File: src/rtl/tt_seq_pkg.sv
// rtl/tt_seq_pkg.sv - shared state encoding and sizing helpers for the truth-table sequencer
package tt_seq_pkg;

    // Sweep FSM encoding; kept as plain constants so older tools can consume it.
    localparam logic [1:0] ST_IDLE   = 2'd0;
    localparam logic [1:0] ST_DRIVE  = 2'd1;
    localparam logic [1:0] ST_SAMPLE = 2'd2;
    localparam logic [1:0] ST_DONE   = 2'd3;

    // Number of input vectors (truth-table rows) for an n-input block.
    function automatic int vec_count(input int n_in);
        return 2 ** n_in;
    endfunction

endpackage

File: src/rtl/tt_settle_timer.sv
// rtl/tt_settle_timer.sv - counts the settle window a driven vector is held before sampling
module tt_settle_timer #(
    parameter int SETTLE = 1
) (
    input  logic clk,
    input  logic reset,
    input  logic clear_i,
    input  logic enable_i,
    output logic expired_o
);

    localparam int CW = (SETTLE > 1) ? $clog2(SETTLE) : 1;
    localparam logic [CW-1:0] LAST = CW'(SETTLE - 1);

    logic [CW-1:0] count_q;
    logic [CW-1:0] count_d;

    // Expiry is flagged during the last held cycle so the FSM leaves on that edge.
    assign expired_o = enable_i && (count_q == LAST);

    // Count 0..SETTLE-1 while enabled; restart on clear or on expiry.
    always_comb begin
        count_d = count_q;
        if (clear_i || expired_o) begin
            count_d = '0;
        end else if (enable_i) begin
            count_d = count_q + CW'(1);
        end
    end

    // Counter register.
    always_ff @(posedge clk or posedge reset) begin
        if (reset) begin
            count_q <= '0;
        end else begin
            count_q <= count_d;
        end
    end

endmodule

File: src/rtl/truth_table_sequencer.sv
// rtl/truth_table_sequencer.sv - sweeps all input vectors through a combinational block and checks Y
module truth_table_sequencer
    import tt_seq_pkg::*;
#(
    parameter int                 N_IN     = 4,
    parameter int                 SETTLE   = 1,
    parameter logic [2**N_IN-1:0] EXPECTED = '0
) (
    input  logic                 clk,
    input  logic                 reset,
    input  logic                 start,
    output logic [N_IN-1:0]      dut_in,
    input  logic                 dut_out,
    output logic                 busy,
    output logic                 done,
    output logic [2**N_IN-1:0]   captured,
    output logic [N_IN:0]        err_count,
    output logic [N_IN-1:0]      first_err_idx,
    output logic                 first_err_valid
);

    localparam int VEC_CNT = vec_count(N_IN);
    localparam int ERR_W   = N_IN + 1;
    localparam logic [N_IN-1:0] IDX_LAST = N_IN'(VEC_CNT - 1);

    logic [1:0]         state_q, state_d;
    logic [N_IN-1:0]    idx_q, idx_d;
    logic [N_IN-1:0]    dut_in_q, dut_in_d;
    logic               busy_q, busy_d;
    logic               done_q, done_d;
    logic [VEC_CNT-1:0] captured_q, captured_d;
    logic [ERR_W-1:0]   err_count_q, err_count_d;
    logic [N_IN-1:0]    first_err_idx_q, first_err_idx_d;
    logic               first_err_valid_q, first_err_valid_d;

    logic timer_clear;
    logic timer_en;
    logic settle_expired;
    logic exp_bit;
    logic mismatch;
    logic last_vec;

    // The timer only runs while a vector is being held; any other state parks it at zero.
    assign timer_en    = (state_q == ST_DRIVE);
    assign timer_clear = (state_q != ST_DRIVE);

    tt_settle_timer #(
        .SETTLE(SETTLE)
    ) u_settle_timer (
        .clk      (clk),
        .reset    (reset),
        .clear_i  (timer_clear),
        .enable_i (timer_en),
        .expired_o(settle_expired)
    );

    // Four-state compare: an X or Z from the block under test is never a match.
    assign exp_bit  = EXPECTED[idx_q];
    assign mismatch = (dut_out !== exp_bit);
    assign last_vec = (idx_q == IDX_LAST);

    // Sweep sequencing and result accumulation.
    always_comb begin
        state_d           = state_q;
        idx_d             = idx_q;
        dut_in_d          = dut_in_q;
        busy_d            = busy_q;
        done_d            = 1'b0;
        captured_d        = captured_q;
        err_count_d       = err_count_q;
        first_err_idx_d   = first_err_idx_q;
        first_err_valid_d = first_err_valid_q;

        case (state_q)
            ST_IDLE: begin
                busy_d = 1'b0;
                if (start) begin
                    captured_d        = '0;
                    err_count_d       = '0;
                    first_err_valid_d = 1'b0;
                    idx_d             = '0;
                    dut_in_d          = '0;
                    busy_d            = 1'b1;
                    state_d           = ST_DRIVE;
                end
            end
            ST_DRIVE: begin
                if (settle_expired) begin
                    state_d = ST_SAMPLE;
                end
            end
            ST_SAMPLE: begin
                // Only a clean 1 is recorded as 1; unknown levels are stored as 0.
                captured_d[idx_q] = (dut_out === 1'b1);
                if (mismatch) begin
                    err_count_d = err_count_q + ERR_W'(1);
                    if (!first_err_valid_q) begin
                        first_err_idx_d   = idx_q;
                        first_err_valid_d = 1'b1;
                    end
                end
                if (last_vec) begin
                    done_d  = 1'b1;
                    state_d = ST_DONE;
                end else begin
                    idx_d    = idx_q + N_IN'(1);
                    dut_in_d = idx_q + N_IN'(1);
                    state_d  = ST_DRIVE;
                end
            end
            ST_DONE: begin
                busy_d   = 1'b0;
                dut_in_d = '0;
                state_d  = ST_IDLE;
            end
            default: begin
                state_d = ST_IDLE;
            end
        endcase
    end

    // State and result registers; reset aborts any sweep without a done pulse.
    always_ff @(posedge clk or posedge reset) begin
        if (reset) begin
            state_q           <= ST_IDLE;
            idx_q             <= '0;
            dut_in_q          <= '0;
            busy_q            <= 1'b0;
            done_q            <= 1'b0;
            captured_q        <= '0;
            err_count_q       <= '0;
            first_err_idx_q   <= '0;
            first_err_valid_q <= 1'b0;
        end else begin
            state_q           <= state_d;
            idx_q             <= idx_d;
            dut_in_q          <= dut_in_d;
            busy_q            <= busy_d;
            done_q            <= done_d;
            captured_q        <= captured_d;
            err_count_q       <= err_count_d;
            first_err_idx_q   <= first_err_idx_d;
            first_err_valid_q <= first_err_valid_d;
        end
    end

    assign dut_in          = dut_in_q;
    assign busy            = busy_q;
    assign done            = done_q;
    assign captured        = captured_q;
    assign err_count       = err_count_q;
    assign first_err_idx   = first_err_idx_q;
    assign first_err_valid = first_err_valid_q;

endmodule

File: config.mk
export PLATFORM = asap7
export DESIGN_NAME = truth_table_sequencer
export DESIGN_NICKNAME = d
export VERILOG_FILES = /design/src/rtl/tt_seq_pkg.sv /design/src/rtl/tt_settle_timer.sv /design/src/rtl/truth_table_sequencer.sv
export SDC_FILE = /design/constraint.sdc
export NUM_CORES = 1
export LEC_CHECK = 0
export BUFFER_PORTS_ARGS = -buffer_cell BUFx4_ASAP7_75t_R
export CAP_MARGIN = 25
export CORE_MARGIN = 2
export CORE_UTILIZATION = 50
export CORNER = TC
export DETAILED_ROUTE_END_ITERATION = 10
export MAX_ROUTING_LAYER = M5
export PLACE_DENSITY = 0.73
export SETUP_SLACK_MARGIN = 2.0
export SLEW_MARGIN = 20
export SYNTH_ARGS = -nofsm -noshare
export SYNTH_HDL_FRONTEND = slang
export SYNTH_SLANG_ARGS = --single-unit
File: constraint.sdc
# times in ps, capacitances in fF
create_clock -name clk -period 460 [get_ports clk]
set_input_delay 23 -clock clk [delete_from_list [all_inputs] [get_ports clk]]
set_output_delay 23 -clock clk [all_outputs]
set_load 2 [all_outputs]
File: asap7_excerpts/config.mk
# Some lines of asap7/config.mk
# The design's config.mk overrides what is set with ?=.
export DONT_USE_CELLS          = *x1p*_ASAP7* *xp*_ASAP7*
export DONT_USE_CELLS          += SDF* ICG*
export IO_PLACER_H             ?= M4
export IO_PLACER_V             ?= M5
export PLACE_DENSITY ?= 0.60
export MIN_ROUTING_LAYER       ?= M2
export MIN_CLK_ROUTING_LAYER   ?= M4
export MAX_ROUTING_LAYER       ?= M7
File: asap7_excerpts/tech.lef
# Some lines of asap7/lef/asap7_tech_1x_201209.lef
LAYER M2
  TYPE ROUTING ;
  DIRECTION HORIZONTAL ;
  WIDTH 0.018 ;
  PITCH 0.045 0.036 ;
END M2
LAYER M3
  TYPE ROUTING ;
  DIRECTION VERTICAL ;
  PITCH 0.036 ;
  WIDTH 0.018 ;
END M3
LAYER M4
  TYPE ROUTING ;
  DIRECTION HORIZONTAL ;
  PITCH 0.048 ;
  WIDTH 0.024 ;
END M4
LAYER M5
  TYPE ROUTING ;
  DIRECTION VERTICAL ;
  PITCH 0.048 ;
  WIDTH 0.024 ;
END M5
LAYER M6
  TYPE ROUTING ;
  DIRECTION HORIZONTAL ;
  PITCH 0.064 ;
  WIDTH 0.032 ;
END M6
LAYER M7
  TYPE ROUTING ;
  DIRECTION VERTICAL ;
  PITCH 0.064 ;
  WIDTH 0.032 ;
  TYPE ROUTING ;
  DIRECTION VERTICAL ;
END M7
# Some lines of asap7/lef/asap7sc7p5t_28_R_1x_220121a.lef
SITE asap7sc7p5t
  CLASS CORE ;
  SIZE 0.054 BY 0.270 ;
END asap7sc7p5t
File: asap7_excerpts/setRC.tcl
# Some lines of asap7/setRC.tcl
# Resistance in kohm and capacitance in fF, per um of wire. Final timing uses extracted values instead.
set_layer_rc -layer M2 -resistance 4.62311E-02 -capacitance 1.84542E-01
set_layer_rc -layer M3 -resistance 3.63251E-02 -capacitance 1.53955E-01
set_layer_rc -layer M4 -resistance 2.03083E-02 -capacitance 1.89434E-01
set_layer_rc -layer M5 -resistance 1.93005E-02 -capacitance 1.71593E-01
set_layer_rc -layer M6 -resistance 1.18619E-02 -capacitance 1.76146E-01
set_layer_rc -layer M7 -resistance 1.25311E-02 -capacitance 1.47030E-01
set_wire_rc -signal -resistance 3.23151E-02 -capacitance 1.73323E-01
set_wire_rc -clock -resistance 5.13971E-02 -capacitance 1.44549E-01
File: asap7_excerpts/cells.lib
/* Excerpt of the cell library that the flow read, with its values unchanged. Cells: for some kinds
   of gate, the type with the most total area after synthesis of the first run. Some cells of the
   worst setup path after synthesis of the first run are included. Some of that path's arcs have
   their delay table, in full. The other tables are samples, cut to their first index points. Units
   and nominal conditions, the same in each file, are given once. Other cells, attributes and tables
   are omitted. */
/* asap7/lib/NLDM/asap7sc7p5t_AO_RVT_TT_nldm_211120.lib.gz */
library (asap7sc7p5t_AO_RVT_TT_nldm_211120) {
  delay_model : table_lookup;
  capacitive_load_unit (1,ff);
  leakage_power_unit : "1pW";
  time_unit : "1ps";
  voltage_unit : "1V";
  nom_temperature : 25;
  nom_voltage : 0.7;
  operating_conditions (PVT_0P7V_25C) {
    process : 1;
    temperature : 25;
    voltage : 0.7;
  }
  cell (AOI211x1_ASAP7_75t_R) {
    area : 0.17496;
    leakage_power () {
      value : 89.8689;
    }
    pin (Y) {
      direction : output;
      function : "(!A1 * !B * !C) + (!A2 * !B * !C)";
      max_capacitance : 46.08;
    }
    pin (A1) {
      direction : input;
      capacitance : 0.821352;
    }
    pin (A2) {
      direction : input;
      capacitance : 0.905058;
    }
    pin (B) {
      direction : input;
      capacitance : 0.880672;
    }
    pin (C) {
      direction : input;
      capacitance : 0.96419;
    }
  }
}
/* asap7/lib/NLDM/asap7sc7p5t_INVBUF_RVT_TT_nldm_220122.lib.gz */
library (asap7sc7p5t_INVBUF_RVT_TT_nldm_211120) {
  lu_table_template (delay_template_7x7_x1) {
    variable_1 : input_net_transition;
    variable_2 : total_output_net_capacitance;
  }
  cell (BUFx3_ASAP7_75t_R) {
    area : 0.08748;
    pin (Y) {
      direction : output;
      function : "A";
      max_capacitance : 92.16;
      timing () {
        related_pin : "A";
        timing_sense : positive_unate;
        timing_type : combinational;
        cell_fall (delay_template_7x7_x1) {
          index_1 ("5, 10, 20, 40, 80, 160, 320");
          index_2 ("1.44, 2.88, 5.76, 11.52, 23.04, 46.08, 92.16");
          values ( \
            "16.6395, 18.8667, 22.6254, 29.2754, 41.9648, 67.0208, 116.975", \
            "18.3329, 20.5664, 24.3236, 30.9962, 43.6936, 68.7655, 118.733", \
            "22.0225, 24.2364, 27.9728, 34.4761, 47.1618, 72.2073, 122.171", \
            "28.2286, 30.5576, 34.4179, 41.1153, 53.6814, 78.6843, 128.637", \
            "36.802, 39.3076, 43.3931, 50.3196, 63.009, 88.0221, 137.98", \
            "48.5232, 51.374, 55.7983, 62.9923, 75.8811, 100.929, 150.946", \
            "64.3952, 67.6884, 72.6856, 80.5673, 93.6845, 118.575, 168.232" \
          );
        }
      }
    }
    pin (A) {
      direction : input;
      capacitance : 0.62959;
    }
  }
  cell (INVx1_ASAP7_75t_R) {
    area : 0.04374;
    leakage_power () {
      value : 51.1588;
    }
    pin (Y) {
      direction : output;
      function : "!A";
      max_capacitance : 46.08;
    }
    pin (A) {
      direction : input;
      capacitance : 0.619928;
    }
  }
}
/* asap7/lib/NLDM/asap7sc7p5t_SEQ_RVT_TT_nldm_220123.lib */
library (asap7sc7p5t_SEQ_RVT_TT_nldm_220123) {
  lu_table_template (delay_template_7x7) {
    variable_1 : input_net_transition;
    variable_2 : total_output_net_capacitance;
  }
  power_lut_template (passive_power_template_7x1) {
    variable_1 : input_transition_time;
  }
  cell (DFFASRHQNx1_ASAP7_75t_R) {
    area : 0.37908;
    leakage_power () {
      value : 288.555;
    }
    pin (QN) {
      direction : output;
      function : "IQN";
      max_capacitance : 46.08;
      timing () {
        related_pin : "CLK";
        timing_sense : non_unate;
        timing_type : rising_edge;
        cell_fall (delay_template_7x7) {
          index_1 ("5, 10, 20, 40, 80, 160, 320");
          index_2 ("0.72, 1.44, 2.88, 5.76, 11.52, 23.04, 46.08");
          values ( \
            "52.3163, 58.133, 67.2161, 80.6453, 102.26, 141.037, 216.121", \
            "54.0278, 59.8579, 68.9454, 82.3745, 103.994, 142.767, 217.848", \
            "57.3852, 63.2169, 72.3062, 85.7377, 107.359, 146.133, 221.215", \
            "63.0432, 68.8819, 77.9739, 91.4094, 113.046, 151.79, 226.828", \
            "71.2421, 77.1001, 86.1947, 99.6339, 121.274, 160.028, 235.072", \
            "82.509, 88.3227, 97.4044, 110.844, 132.466, 171.227, 246.26", \
            "97.6352, 103.419, 112.47, 125.896, 147.549, 186.348, 261.403" \
          );
        }
      }
    }
    pin (CLK) {
      direction : input;
      capacitance : 0.462899;
      internal_power () {
        when : "(!D * !RESETN * !SETN * !QN)";
        rise_power (passive_power_template_7x1) {
          index_1 ("5, 10, 20");
          values ( \
            "0.267014, 0.264108, 0.259228" \
          );
        }
      }
    }
    pin (D) {
      direction : input;
      capacitance : 0.561679;
    }
    pin (RESETN) {
      direction : input;
      capacitance : 0.73979;
    }
    pin (SETN) {
      direction : input;
      capacitance : 1.07945;
    }
    ff (IQN,IQNN) {
      clear : "!SETN";
      clocked_on : "CLK";
      next_state : "!D";
      preset : "!RESETN";
    }
  }
}
/* asap7/lib/NLDM/asap7sc7p5t_SIMPLE_RVT_TT_nldm_211120.lib.gz */
library (asap7sc7p5t_SIMPLE_RVT_TT_nldm_211120) {
  lu_table_template (delay_template_7x7_x1) {
    variable_1 : input_net_transition;
    variable_2 : total_output_net_capacitance;
  }
  cell (AND3x1_ASAP7_75t_R) {
    area : 0.08748;
    leakage_power () {
      value : 100.76;
    }
    pin (Y) {
      direction : output;
      function : "(A * B * C)";
      max_capacitance : 46.08;
    }
    pin (A) {
      direction : input;
      capacitance : 0.589755;
    }
    pin (B) {
      direction : input;
      capacitance : 0.553015;
    }
    pin (C) {
      direction : input;
      capacitance : 0.55229;
    }
  }
  cell (OR2x2_ASAP7_75t_R) {
    area : 0.08748;
    pin (Y) {
      direction : output;
      function : "(A) + (B)";
      max_capacitance : 92.16;
      timing () {
        related_pin : "A";
        timing_sense : positive_unate;
        timing_type : combinational;
        cell_fall (delay_template_7x7_x1) {
          index_1 ("5, 10, 20, 40, 80, 160, 320");
          index_2 ("1.44, 2.88, 5.76, 11.52, 23.04, 46.08, 92.16");
          values ( \
            "23.2918, 26.7255, 32.4017, 42.4112, 61.4513, 99.0137, 173.956", \
            "24.6665, 28.09, 33.7801, 43.8243, 62.8844, 100.444, 175.38", \
            "27.2694, 30.695, 36.3814, 46.4346, 65.4767, 103.042, 177.969", \
            "31.9169, 35.3714, 41.1203, 51.1075, 70.1353, 107.706, 182.579", \
            "38.7276, 42.3863, 48.3044, 58.5858, 77.6791, 115.239, 190.132", \
            "48.0485, 51.9842, 58.2556, 68.774, 88.0652, 125.72, 200.74", \
            "60.8858, 65.2665, 72.0401, 82.9915, 102.564, 140.017, 214.952" \
          );
        }
      }
    }
    pin (A) {
      direction : input;
      capacitance : 0.506717;
    }
    pin (B) {
      direction : input;
      capacitance : 0.520764;
    }
  }
}
======== Yosys cells after proc, flatten, opt, wreduce, memory -nomap -nowiden ========
Memory sizes are Yosys's and may differ from the RTL's.
Index checks and enable logic that the tools add are counted.
word-level totals
  flip-flop bits (word level) ............. 39
  bits in read-only memories .............. 16
  bits of input ports ..................... 4
  memories kept ........................... 1
memory list
  name              depth  width  rd ports  clocked after memory_dff  write ports  line                         RTL
  (name not given)  16     1      1         0                         0            truth_table_sequencer.sv:58  assign exp_bit = EXPECTED[idx_q];
operators by class
  add/sub/neg operators ................... 3
  magnitude comparators ................... 2
  eq/ne operators ......................... 11
  mux-type cells .......................... 26
  bitwise logic cells ..................... 2
  reduce and logical (&&, ||, !) cells .... 14
operator list
  kind                 count
  $pmux 16 s2          1
  $bwmux 16            1
  $mux 16              1
  $pmux 4 s3           1
  $reduce_and 3->1     4
  $mux 5               2
  $pmux 5 s2           1
  $mux 1               9
  $mux 4               2
  $ne 2x2->1 const B   4
  $pmux 2 s4           1
  $pmux 4 s2           1
  $mux 2               3
  $reduce_bool 2->1    3
  $add 5x1->5 const B  1
  $lt 4x5->1 const B   1
  $add 4x1->4 const B  1
  $demux 1 s4          1
  $eq 2x2->1 const B   2
  $eq 4x4->1 const B   1
  $ge 4x1->1 const B   1
  $pmux 1 s2           2
  $reduce_and 2->1     2
  $reduce_bool 3->1    1
  other kinds (9)      11

======== Depth between registers and ports, before layout ========
Gate-level depths: netlist of the first run.
  depth after elaboration ................. 6
  depth in mapped cells ................... 6
  depth with buffers taken out ............ 4

======== By module ========
Synthesis of the first run repeated with hierarchy kept, for this count alone.
unflattened totals
  cell total of the unflattened synthesis .. 225
  area, all modules ....................... 30.764 µm²
modules (own cells, without submodules)
  module                 instances  cells each  area each (µm²)  seq. area each (µm²)
  truth_table_sequencer  1          220         29.991           14.405
  tt_settle_timer        1          5           0.773            0.379

======== Least setup slack after synthesis of the first run ========
OpenSTA, ideal clock, no wires.
  kind .................................... reg2reg
  start point ............................. register idx_q[0]
  end point ............................... register dut_in_q[0], in the netlist dut_in[0]
  arrival time ............................ 205.2 ps
  slack ................................... 227.0 ps
  stages on the path, launching flop included .. 6
  buffers on the path ..................... 1
  clock period less this slack ............ 233.0 ps
  path through ............................ DFFASRHQNx1 > BUFx3 > OR2x2 > OR4x2 > AND2x2 > OAI22x1
between the ends
  cells in the longest elaborated chain, start to end .. 3
ends and longest elaborated chain
  what                                                   line                                                       RTL
  start: declaration                                     truth_table_sequencer.sv:27                                logic [N_IN-1:0] idx_q, idx_d;
  start signal: assignment                               truth_table_sequencer.sv:136                               idx_q <= idx_d;
  $add 4x1->4 / $eq 4x4->1 (equally long branches)       truth_table_sequencer.sv:107, truth_table_sequencer.sv:60
  $mux 4 / $ne 2x2->1 (equally long branches)            -
  $pmux 4 s3 / $reduce_and 3->1 (equally long branches)  -
  end signal: assignment                                 truth_table_sequencer.sv:137                               dut_in_q <= dut_in_d;
  end: declaration                                       truth_table_sequencer.sv:28                                logic [N_IN-1:0] dut_in_q, dut_in_d;
Several ways; a longest one is shown, not always the timed one. The select of a mux whose other input is x is not followed.
A chain may end at the register's enable or synchronous reset.

======== Worst setup path in the final report of the first run ========
  start point ............................. register state_q[1]
  end point ............................... register captured_q[9], in the netlist captured[9]
between the ends
  cells in the longest elaborated chain, start to end .. 3
ends and longest elaborated chain
  what                                                              line                          RTL
  start: declaration                                                truth_table_sequencer.sv:26   logic [1:0] state_q, state_d;
  start signal: assignment                                          truth_table_sequencer.sv:135  state_q <= state_d;
  $eq 2x2->1 / $logic_not 2->1 (equally long branches)              truth_table_sequencer.sv:74   case (state_q)
  $reduce_bool 2->1 (no line) / $ne 2x2->1 (equally long branches)  -
  $reduce_and 2->1 (no line)                                        -
  end signal: assignment                                            truth_table_sequencer.sv:140  captured_q <= captured_d;
  end: declaration                                                  truth_table_sequencer.sv:31   logic [VEC_CNT-1:0] captured_q, captured_d;
Several ways; a longest one is shown, not always the timed one.

======== Cells and area after synthesis of the first run, for the excerpt's cell types ========
cells by type
  cell type                      count  area of all instances (µm²)
  DFFASRHQNx1                    38     14.405
  INVx1                          43     1.881
  AND3x1                         17     1.487
  AOI211x1                       8      1.400
  OR2x2                          8      0.700
  BUFx3                          4      0.350
  types not in the excerpt (20)  97     9.462
  total                          215    29.685

======== Worst setup path after synthesis of the first run, arc by arc ========
OpenSTA, ideal clock, no wires.
launch
  kind .................................... reg2reg
  launch clock arrival .................... 0.0 ps
arcs
  cell type    arc        edges         slew at the input (ps)  load (fF)  cell delay (ps)  arrival at the output (ps)
  DFFASRHQNx1  CLK to QN  rise to fall  0.0                     0.63       49.9             49.9
  BUFx3        A to Y     fall to fall  20.4                    7.11       29.6             79.5
  OR2x2        A to Y     fall to fall  20.5                    2.09       28.9             108.4
  OR4x2        C to Y     fall to fall  13.4                    4.48       55.4             163.8
  AND2x2       B to Y     fall to fall  28.2                    1.93       28.1             191.9
  OAI22x1      B1 to Y    fall to rise  11.8                    0.56       13.3             205.2
end of the path
  arrival time ............................ 205.2 ps
  required time ........................... 432.2 ps
  slack ................................... 227.0 ps

==> flow_summary.toml, run 1 <==
[pwr]
p_per_area_mw_per_mm2 = 9560
ir_worst_vdd_uv = 2600
p_leak_nw = 27.9

[clock_tree]
cts.sinks = 38
cts_max_level = 2
cts_buffer_depth = 2
cts_tree = "done"
clk_latency_ps = 53
cts-root-buf = "BUFx2"
clk_pin_slew_ps = 34
cts_inserted_buffers = 5

[floorplan]
initial_core_util_pct = 53.5
rows = 27
fp.dieH_um = 11.7
fp.dieW_um = 11.7
core_area_um2 = 55.5
fp.dieArea_um2 = 137
ios = 36

[yosys]
synth_area_leaders = "DFFASRHQNx1 49%, INVx1 6.3%, AND3x1 5.0%, AOI211x1 4.7%, AND2x2 3.5%"
synth_area_per_cell_um2 = 0.138
ys_warn_count = 1
ys_dominant_reg_cell = "DFFASRHQNx1"
synthArstFlopShare_pct = 100
synth_top_cells_by_count = "43 x INVx1, 38 x DFFASRHQNx1, 17 x AND3x1"
synth.top_cell.area_share_pct = 48.5
synth_area_um2 = 29.7
ys_types = 26
syn_inst = 215
synth_largest_area_cell = "DFFASRHQNx1"
ys_seq_area_share_pct = 48.5
ys_ff_latch = 38
yosysMostFrequentCell = "INVx1"

[drt]
m4WireLength_um = 55
drcViolationCount = 0
vias_per_cell = 6.11
drtIter0Drc = 80
wl_m3_um = 280
via_count = 2065
post_drt_wl_per_cell_um = 1.70
drt-m2-wl_um = 213
first_pass_iters = 3
wl_um = 576
drtAntennaViolNets = 0

[worst_setup_path]
crit_fanout = 12
arrival_ps = 322
rrSetupSlack_ps = 174
worstSetupPathType = "register to register"
crit_required_ps = 496
start_kind = "register"
crit_path_end_kind = "register"

[sta]
final_max_slew_viol_count = 0
slew_headroom_pct = 57.6
hold_viol_final = 0
setup_slack_ps = 174
tns_ps = 0
fin_skew_ps = 5.92
fmax_mhz = 3490
period_needed_ps = 286
worst_slew_pin_slew_ps = 136
setup-violations-final = 0
min_period_over_period_pct = 62.2
rsz0062_at_grt = "false"

[place]
hpwl_um = 436
dp_slack_ps = 181
dpl_cell_area_um2 = 35.5
portBuffers = 35
place_congestion = 0.596

[cells_and_area]
nets = 287
finalInstanceArea_um2 = 36.4
final_util_pct = 65.6
final_layout_size_suffix_gt1_share_pct = 29.6
synthToLayoutAreaGrowth_pct = 22.7
n_antenna_cell = 0

[run_status]
status = "finished, final reports clean"

[job]
max-cap-violations = 0

[global_route]
grt_pass1_wl_um = 915
grt_max_degree = 39
gr-total-overflow = 0
first_global_vias = 1835
grtUsageTotal_pct = 6.84

[worst_hold_path]
hold_path_class = "input pin to asynchronous set/reset pin"
## routing by layer
| layer | share of wire, % | global-route usage [%] |
|---|---|---|
| M2 | 37 | 11.2 |
| M3 | 49 | 10.4 |
| M4 | 9.5 | 2.13 |
| M5 | 4.7 | 1.92 |
| M6 | 0 | - |
| M7 | 0 | - |
## critical path: stages, from the launching register on
cell	delay, ps
DFFASRHQNx1	96
INVx1	52
AND4x1	66
AND3x1	34
OR2x2	19
## cell type report
| class | instances | area (um2) |
|---|---|---|
| Tie cell | 38 | 1.66 |
| Inverter | 45 | 2.00 |
| Multi-Input combinational cell | 118 | 12.2 |
| Clock buffer | 8 | 0.816 |
| Timing Repair Buffer | 37 | 3.73 |
| Tap cell | 54 | 1.57 |
| Sequential cell | 38 | 14.4 |
| Fill cell | 322 | 19.1 |
## what timing repair did
item                                    in CTS  in global routing
setup buffers                                0                  0
gates resized for setup                      0                  0
hold buffers                                 0                  1
endpoints found under the setup margin       0                  0
hold endpoints to repair                     0                  1
## report_power, final
part           switching, W  total [W]  internal (W)  leakage [nW]
Clock             0.0000311  0.0000606     0.0000295         0.955
Combinational     0.0000737   0.000145     0.0000712          21.1
Sequential        0.0000339   0.000143      0.000109          5.82
## path summary, 6_finish.rpt
| kind | from | end | depth (start not counted) |
|---|---|---|---|
| min reg2reg | dut_in[1] | dut_in[1] | 1 |
| max reg2reg | state_q[1] | captured[9] | 4 |
| max in group asynchronous | reset | captured[1] | 3 |
| max | state_q[1] | captured[9] | 4 |
| min | reset | err_count[4] | 3 |
| min in group clk | dut_out | captured[2] | 2 |
## metrics by stage
step	power, W	cells	hold WS, ps
finish	0.000348	338	5.24
floorplan	0.000252	252	53.3
global route	0.000364	338	5.49
detailed placement	0.000292	329	57.2
global placement	0.000290	329	57.4
CTS	0.000351	337	2.13
## logic make-up (layout without fill, tap and decap cells)
family                 after synthesis  after routing  share of synthesized area (%)
AO/OA/AOI/OAI                       45             45                           17.9
XOR/XNOR                             4              4                           2.16
buffers and inverters               58             90                           10.1
flip-flops                          38             38                           48.5
other                                1             38                          0.147
AND/OR/NAND/NOR                     69             69                           21.2
## state kept, by name, indices dropped and copies added (netlist names)
signal and count:
captured 16, first_err_idx 4, err_count 5, busy 1
first_err_valid 1, dut_in 4, state_q 2, done 1
idx_q 4
## cell usage in the layout (no fill, tap or decap), drive strengths merged
cell type / n
OR2: 8
TIEHI: 38
OR4: 6
AOI21: 5
NOR3: 1
AOI211: 8
DFFASRHQN: 38
BUF: 45
OA211: 5
INV: 45
NOR2: 7
OAI22: 1
AND4: 5
AND2: 12
OA21: 7
OR3: 8
AND3: 17
OAI21: 5
AO21: 12
AO22: 1
AO32: 1
NAND2: 5
XNOR2: 4
Note: power is estimated with default switching activity, not from simulation.
==> run 2, diff against run 1 <==
--- a/config.mk
+++ b/config.mk
@@ -5,6 +5,7 @@
 export SDC_FILE = /design/constraint.sdc
 export NUM_CORES = 1
 export LEC_CHECK = 0
+export ABC_AREA = 1
 export BUFFER_PORTS_ARGS = -buffer_cell BUFx4_ASAP7_75t_R
 export CAP_MARGIN = 25
 export CORE_MARGIN = 2
==> constraint.sdc (replaced) <==
# times in ps, capacitances in fF
create_clock -name clk -period 280 [get_ports clk]
set_input_delay 14 -clock clk [delete_from_list [all_inputs] [get_ports clk]]
set_output_delay 14 -clock clk [all_outputs]
set_load 2 [all_outputs]
==> flow_summary.toml, run 2 <==
[sta]
rsz0062_at_grt = "false"
fin_skew_ps = 5.77
worst_slew_pin_slew_ps = 125
setup-violations-final = 0
whs_ps = -0.768
hold_viol_final = 4
fmax_mhz = 3940
final_max_slew_viol_count = 0
tns_ps = 0
min_period_over_period_pct = 90.8
period_needed_ps = 254
slew_headroom_pct = 61.0

[yosys]
ys_warn_count = 1
synth_area_leaders = "DFFASRHQNx1 47%, OAI21x1 12%, NAND2x1 11%, INVx1 6.3%, OR3x1 3.7%"
synth_area_per_cell_um2 = 0.138
ys_types = 22
synth_compound_area_share_pct = 19.8
synth_top_cells_by_count = "44 x INVx1, 38 x DFFASRHQNx1, 37 x NAND2x1"
syn_inst = 223
yosysMostFrequentCell = "INVx1"
synth.top_cell.area_share_pct = 46.8
synthArstFlopShare_pct = 100
synth_comb_area_leader = "simple AND/OR/NAND/NOR gates"
ys_ff_latch = 38
synthSimpleGateAreaFrac_pct = 23.9
synthXorXnorAreaFrac_pct = 0
ys_seq_area_share_pct = 46.8
synth_largest_area_cell = "DFFASRHQNx1"
synthAdderAreaFrac_pct = 0
synth_area_um2 = 30.8
ys_dominant_reg_cell = "DFFASRHQNx1"

[cells_and_area]
n_antenna_cell = 0
final_layout_size_suffix_gt1_share_pct = 23.2
synthToLayoutAreaGrowth_pct = 24.5
largest_reg_flops = 16
mostFrequentLayoutCell = "INVx1"
register_area_um2 = 14.4
nets = 309
layout_common_cells = "44 x INVx1, 38 x DFFASRHQNx1, 38 x TIEHIx1"
n_fill_cell = 331
final_util_pct = 65.2
stdcell_count = 362
multiInputGateArea_um2 = 13.5

[worst_setup_path]
start_kind = "register"
slowest_stage = "DFFASRHQNx1"
crit_buf_inv = 2
cp_common_cell = "NAND2x1"
arrival_ps = 291
critPathTopFamily = "flip-flops"
crit_chain = "INVx2 > NAND2x1 > BUFx3 > OR4x1 > NAND2x1"
startpoint = "state_q[1]"
r2r_end = "captured[10]"
critPathMaxStageDelay_ps = 91
crit_required_ps = 317
r2r_start = "state_q[1]"
ff2ff_path_depth = 5
worst-path-stages = 5
crit_path_end_kind = "register"
crit_fanout = 9
worstSetupPathType = "register to register"
rrSetupSlack_ps = 26
crit_end = "captured[10]"

[floorplan]
fp.dieW_um = 11.8
core_area_um2 = 58.8
initial_core_util_pct = 52.4
fp.dieH_um = 11.8
rows = 28
fp.dieArea_um2 = 140
ios = 36

[drt]
via_count = 2096
drtAntennaViolNets = 0
first_pass_iters = 3
vias_per_cell = 5.79
post_drt_wl_per_cell_um = 1.58
wl_um = 571
drtIter0Drc = 22
drcViolationCount = 0

[clock_tree]
cts-root-buf = "BUFx2"
clk_pin_slew_ps = 36
cts.sinks = 38
cts_buffer_depth = 2
clk_latency_ps = 54
cts_max_level = 2
cts_tree = "done"
cts_inserted_buffers = 5

[place]
hpwl_um = 450
portBuffers = 35
place_congestion = 0.625
dp.cells = 352

[global_route]
grtUsageTotal_pct = 6.75
grt_pass1_wl_um = 926
grt_max_degree = 39
first_global_vias = 1924
gr-total-overflow = 0

[run_status]
status = "finished with violations"
violations = "negative hold slack"

[pwr]
p_leak_nw = 29.0
power_w = 0.000580
intPower_w = 0.000313
p_per_area_mw_per_mm2 = 15100
p_sw_share_pct = 46.1
seqPwrFrac_pct = 37.3
pwr-share-clk_pct = 13.5
pwr-share-comb_pct = 49.3
ir_worst_vdd_uv = 2950
p_sw_w = 0.000268

[job]
max-cap-violations = 0

[worst_hold_path]
hold_path_class = "input pin to asynchronous set/reset pin"
==> run 2: cell count changes after synthesis, sizes merged, moves of 7 or more <==
| cell | before | now |
|---|---|---|
| AOI211 | 8 | 0 |
| BUF | 13 | 6 |
| NAND2 | 5 | 39 |
| OR2 | 8 | 0 |
| AND3 | 17 | 2 |
| OAI21 | 5 | 33 |
| AO21 | 12 | 4 |
==> run 2: kinds of logic (layout without fill, tap and decap cells) <==
family / count (synthesis) / in the layout
other cells: 1 / 38
flops: 38 / 38
compound gates: 52 / 52
buf+inv: 54 / 100
simple gates: 78 / 78
==> run 2: layout make-up <==
class / instances / share of cell area [%]
well taps: 56 / 4.26
inverters: 48 / 5.71
clock inverters: 1 / 0.190
clock buffers: 7 / 1.33
tie cells: 38 / 4.34
multi-input cells: 130 / 35.1
repair buffers: 44 / 11.4
flip-flops and latches: 38 / 37.6
==> run 2: worst min path at each step <==
stage	start	to	slack, ps	cells past startpoint
floorplan	dut_out	captured[1]	21	2
global placement	dut_out	captured[1]	53	3
detailed placement	dut_out	captured[1]	53	3
CTS	reset	captured[12]	3	3
global route	reset	captured[9]	0.2	3
finish	reset	captured[12]	-0.8	3
==> run 2: what timing repair did <==
item | CTS | global route
resized for setup | 0 | 0
hold buffers | 2 | 0
endpoints found under the hold margin | 3 | 0
setup buffers | 0 | 0
==> run 2: worst reg2reg max path: stages, from the launching register on <==
cell and delay (ps):
DFFASRHQNx1 91, INVx2 25, NAND2x1 31, BUFx3 38, OR4x1 38, NAND2x1 15
==> run 2: per-layer routing <==
metal	GRT usage [%]	up-vias	wire (um)
M3	9.76	109	269
M4	2.31	22	58
M6	-	0	0
M1	-	821	-
M2	11.6	1144	223
M7	-	-	0
M5	1.72	0	19
==> run 2: through the flow <==
step | setup slack (ps) | instance area [um2] | hold slack, ps
after floorplan | 48.3 | 32.4 | 21.1
after global placement | 31.6 | 37.6 | 52.9
after detailed placement | 29.1 | 37.6 | 53.2
after CTS | 25.9 | 38.3 | 3.12
after global routing | 16.4 | 38.3 | 0.230
final | 25.9 | 38.3 | -0.768
==> run 2: power by group through the flow <==
stage	Combinational [W]	Sequential (W)	Clock, W
5_1_grt	0.000301	0.000219	0.0000869
6_report	0.000286	0.000216	0.0000781
3_3_place_gp	0.000286	0.000220	0
4_1_cts	0.000288	0.000216	0.0000803
3_5_place_dp	0.000287	0.000221	0
2_1_floorplan	0.000224	0.000208	0
==> run 3, diff against run 2 <==
--- a/config.mk
+++ b/config.mk
@@ -13,7 +13,7 @@
 export CORNER = TC
 export DETAILED_ROUTE_END_ITERATION = 10
 export MAX_ROUTING_LAYER = M5
-export PLACE_DENSITY = 0.73
+export PLACE_DENSITY = 0.83
 export SETUP_SLACK_MARGIN = 2.0
 export SLEW_MARGIN = 20
 export SYNTH_ARGS = -nofsm -noshare
==> flow_summary.toml, run 3 (same netlist as run 2, synthesis figures left out) <==
[cells_and_area]
n_antenna_cell = 0
stdcell_count = 361
final_layout_size_suffix_gt1_share_pct = 23.0
mostFrequentLayoutCell = "INVx1"
register_area_um2 = 14.4
largest_reg_flops = 16
synthToLayoutAreaGrowth_pct = 25.0
finalInstanceArea_um2 = 38.5
multiInputGateArea_um2 = 13.5
n_fill_cell = 336
nets = 308
layout_common_cells = "44 x INVx1, 38 x DFFASRHQNx1, 38 x TIEHIx1"

[clock_tree]
cts_inserted_buffers = 5
clk_latency_ps = 54
post-cts-setup-buffers = 0
cts-root-buf = "BUFx2"
cts_tree = "done"
cts.sinks = 38
cts_buffer_depth = 2
clk_pin_slew_ps = 38
cts_max_level = 2

[worst_setup_path]
slowest_stage = "DFFASRHQNx1"
critPathTopFamily = "flip-flops"
crit_required_ps = 318
start_kind = "register"
crit_chain = "INVx2 > NAND2x1 > BUFx3 > OR3x1 > NAND2x1"
cp_common_cell = "NAND2x1"
crit_buf_inv = 2
critPathMaxStageDelay_ps = 91
worstSetupPathType = "register to register"
crit_path_end_kind = "register"
arrival_ps = 291
crit_fanout = 12

[sta]
fin_skew_ps = 5.54
final_max_slew_viol_count = 0
setup_slack_ps = 28.0
worst_slew_pin_slew_ps = 116
hold_viol_final = 3
whs_ps = -1.13
fmax_mhz = 3970
rsz0062_at_grt = "false"
setup-violations-final = 0
period_needed_ps = 252
min_period_over_period_pct = 90.0
slew_headroom_pct = 63.8
tns_ps = 0

[drt]
first_pass_iters = 3
via_count = 2023
wl_um = 574
post_drt_wl_per_cell_um = 1.59
drtIter0Drc = 66
drtAntennaViolNets = 0
drcViolationCount = 0
vias_per_cell = 5.60

[global_route]
grt.busiest_layer = "M2"
use_m4_pct = 2.69
first_global_vias = 1985
grt_max_degree = 39
gr-total-overflow = 0
grt_pass1_wl_um = 949
globalRoutem2Util_pct = 11.1
grt_util_m3_pct = 10.4
grtUsageTotal_pct = 6.86

[place]
dpl_cell_area_um2 = 37.5
portBuffers = 35
hpwl_um = 456
place_congestion = 0.610
dp.cells = 351
dp_slack_ps = 28.9

[floorplan]
fp.dieW_um = 11.8
initial_core_util_pct = 52.4
fp.dieArea_um2 = 140
fp.dieH_um = 11.8
rows = 28
core_area_um2 = 58.8
ios = 36

[pwr]
pwr-share-comb_pct = 46.6
p_leak_nw = 29.4
p_sw_share_pct = 44.8
p_per_area_mw_per_mm2 = 15600
pwr-share-clk_pct = 17.3
seqPwrFrac_pct = 36.1
ir_worst_vdd_uv = 4210
intPower_w = 0.000331
p_sw_w = 0.000269

[run_status]
violations = "negative hold slack"
status = "finished with violations"

[worst_hold_path]
hold_path_class = "input pin to asynchronous set/reset pin"

[job]
max-cap-violations = 0
run 3: cell types whose count changed in the layout (fill, tap and decap cells not counted), sizes merged:
cell  previous run  this run
BUF             51        50
run 3: final timing paths:
| kind | from | end | slack, ps | cells after the start |
|---|---|---|---|---|
| max | state_q[1] | dut_in[1] | 28 | 5 |
| min | reset | first_err_valid | -1 | 3 |
| max reg2reg | state_q[1] | dut_in[1] | 28 | 5 |
| min reg2reg | captured[12] | captured[12] | 54 | 1 |
| max in group asynchronous | reset | captured[15] | 246 | 3 |
| min in group clk | dut_out | captured[1] | 5 | 4 |
run 3: through the flow:
| step | total power (W) | utilization, % |
|---|---|---|
| floorplan | 0.000432 | - |
| global placement | 0.000500 | 63.8 |
| detailed placement | 0.000503 | 63.8 |
| CTS | 0.000605 | 65.5 |
| global route | 0.000626 | 65.5 |
| finish | 0.000600 | 65.5 |
run 3: cell type report:
| cell class | instances | share of cell area, % |
|---|---|---|
| well taps | 56 | 4.24 |
| repair buffers | 43 | 11.2 |
| clock buffers | 7 | 2.01 |
| tie cells | 38 | 4.32 |
| flip-flops and latches | 38 | 37.4 |
| inverters | 48 | 5.68 |
| multi-input cells | 130 | 35.0 |
| clock inverters | 1 | 0.189 |
run 3: what timing repair did:
item                                    CTS  global route
gates resized for setup                   0             0
hold endpoints to repair                  3             0
endpoints found under the setup margin    0             0
hold buffers                              2             0
run 3: worst min-delay path: cells and delay by family:
| family | cells | cell delay [ps] |
|---|---|---|
| buffers and inverters | 3 | 79 |
run 3: power groups by stage:
stage | clock network (W) | logic (W) | registers, W
2_1_floorplan | 0 | 0.000224 | 0.000208
3_3_place_gp | 0 | 0.000280 | 0.000220
3_5_place_dp | 0 | 0.000282 | 0.000221
4_1_cts | 0.000105 | 0.000283 | 0.000217
5_1_grt | 0.000110 | 0.000296 | 0.000220
6_report | 0.000104 | 0.000280 | 0.000217
run 3: per-layer routing:
layer  part of all wire, %  wire, um
M2                      37       215
M3                      49       281
M4                      10        60
M5                     2.8        16
M6                       0         0
M7                       0         0
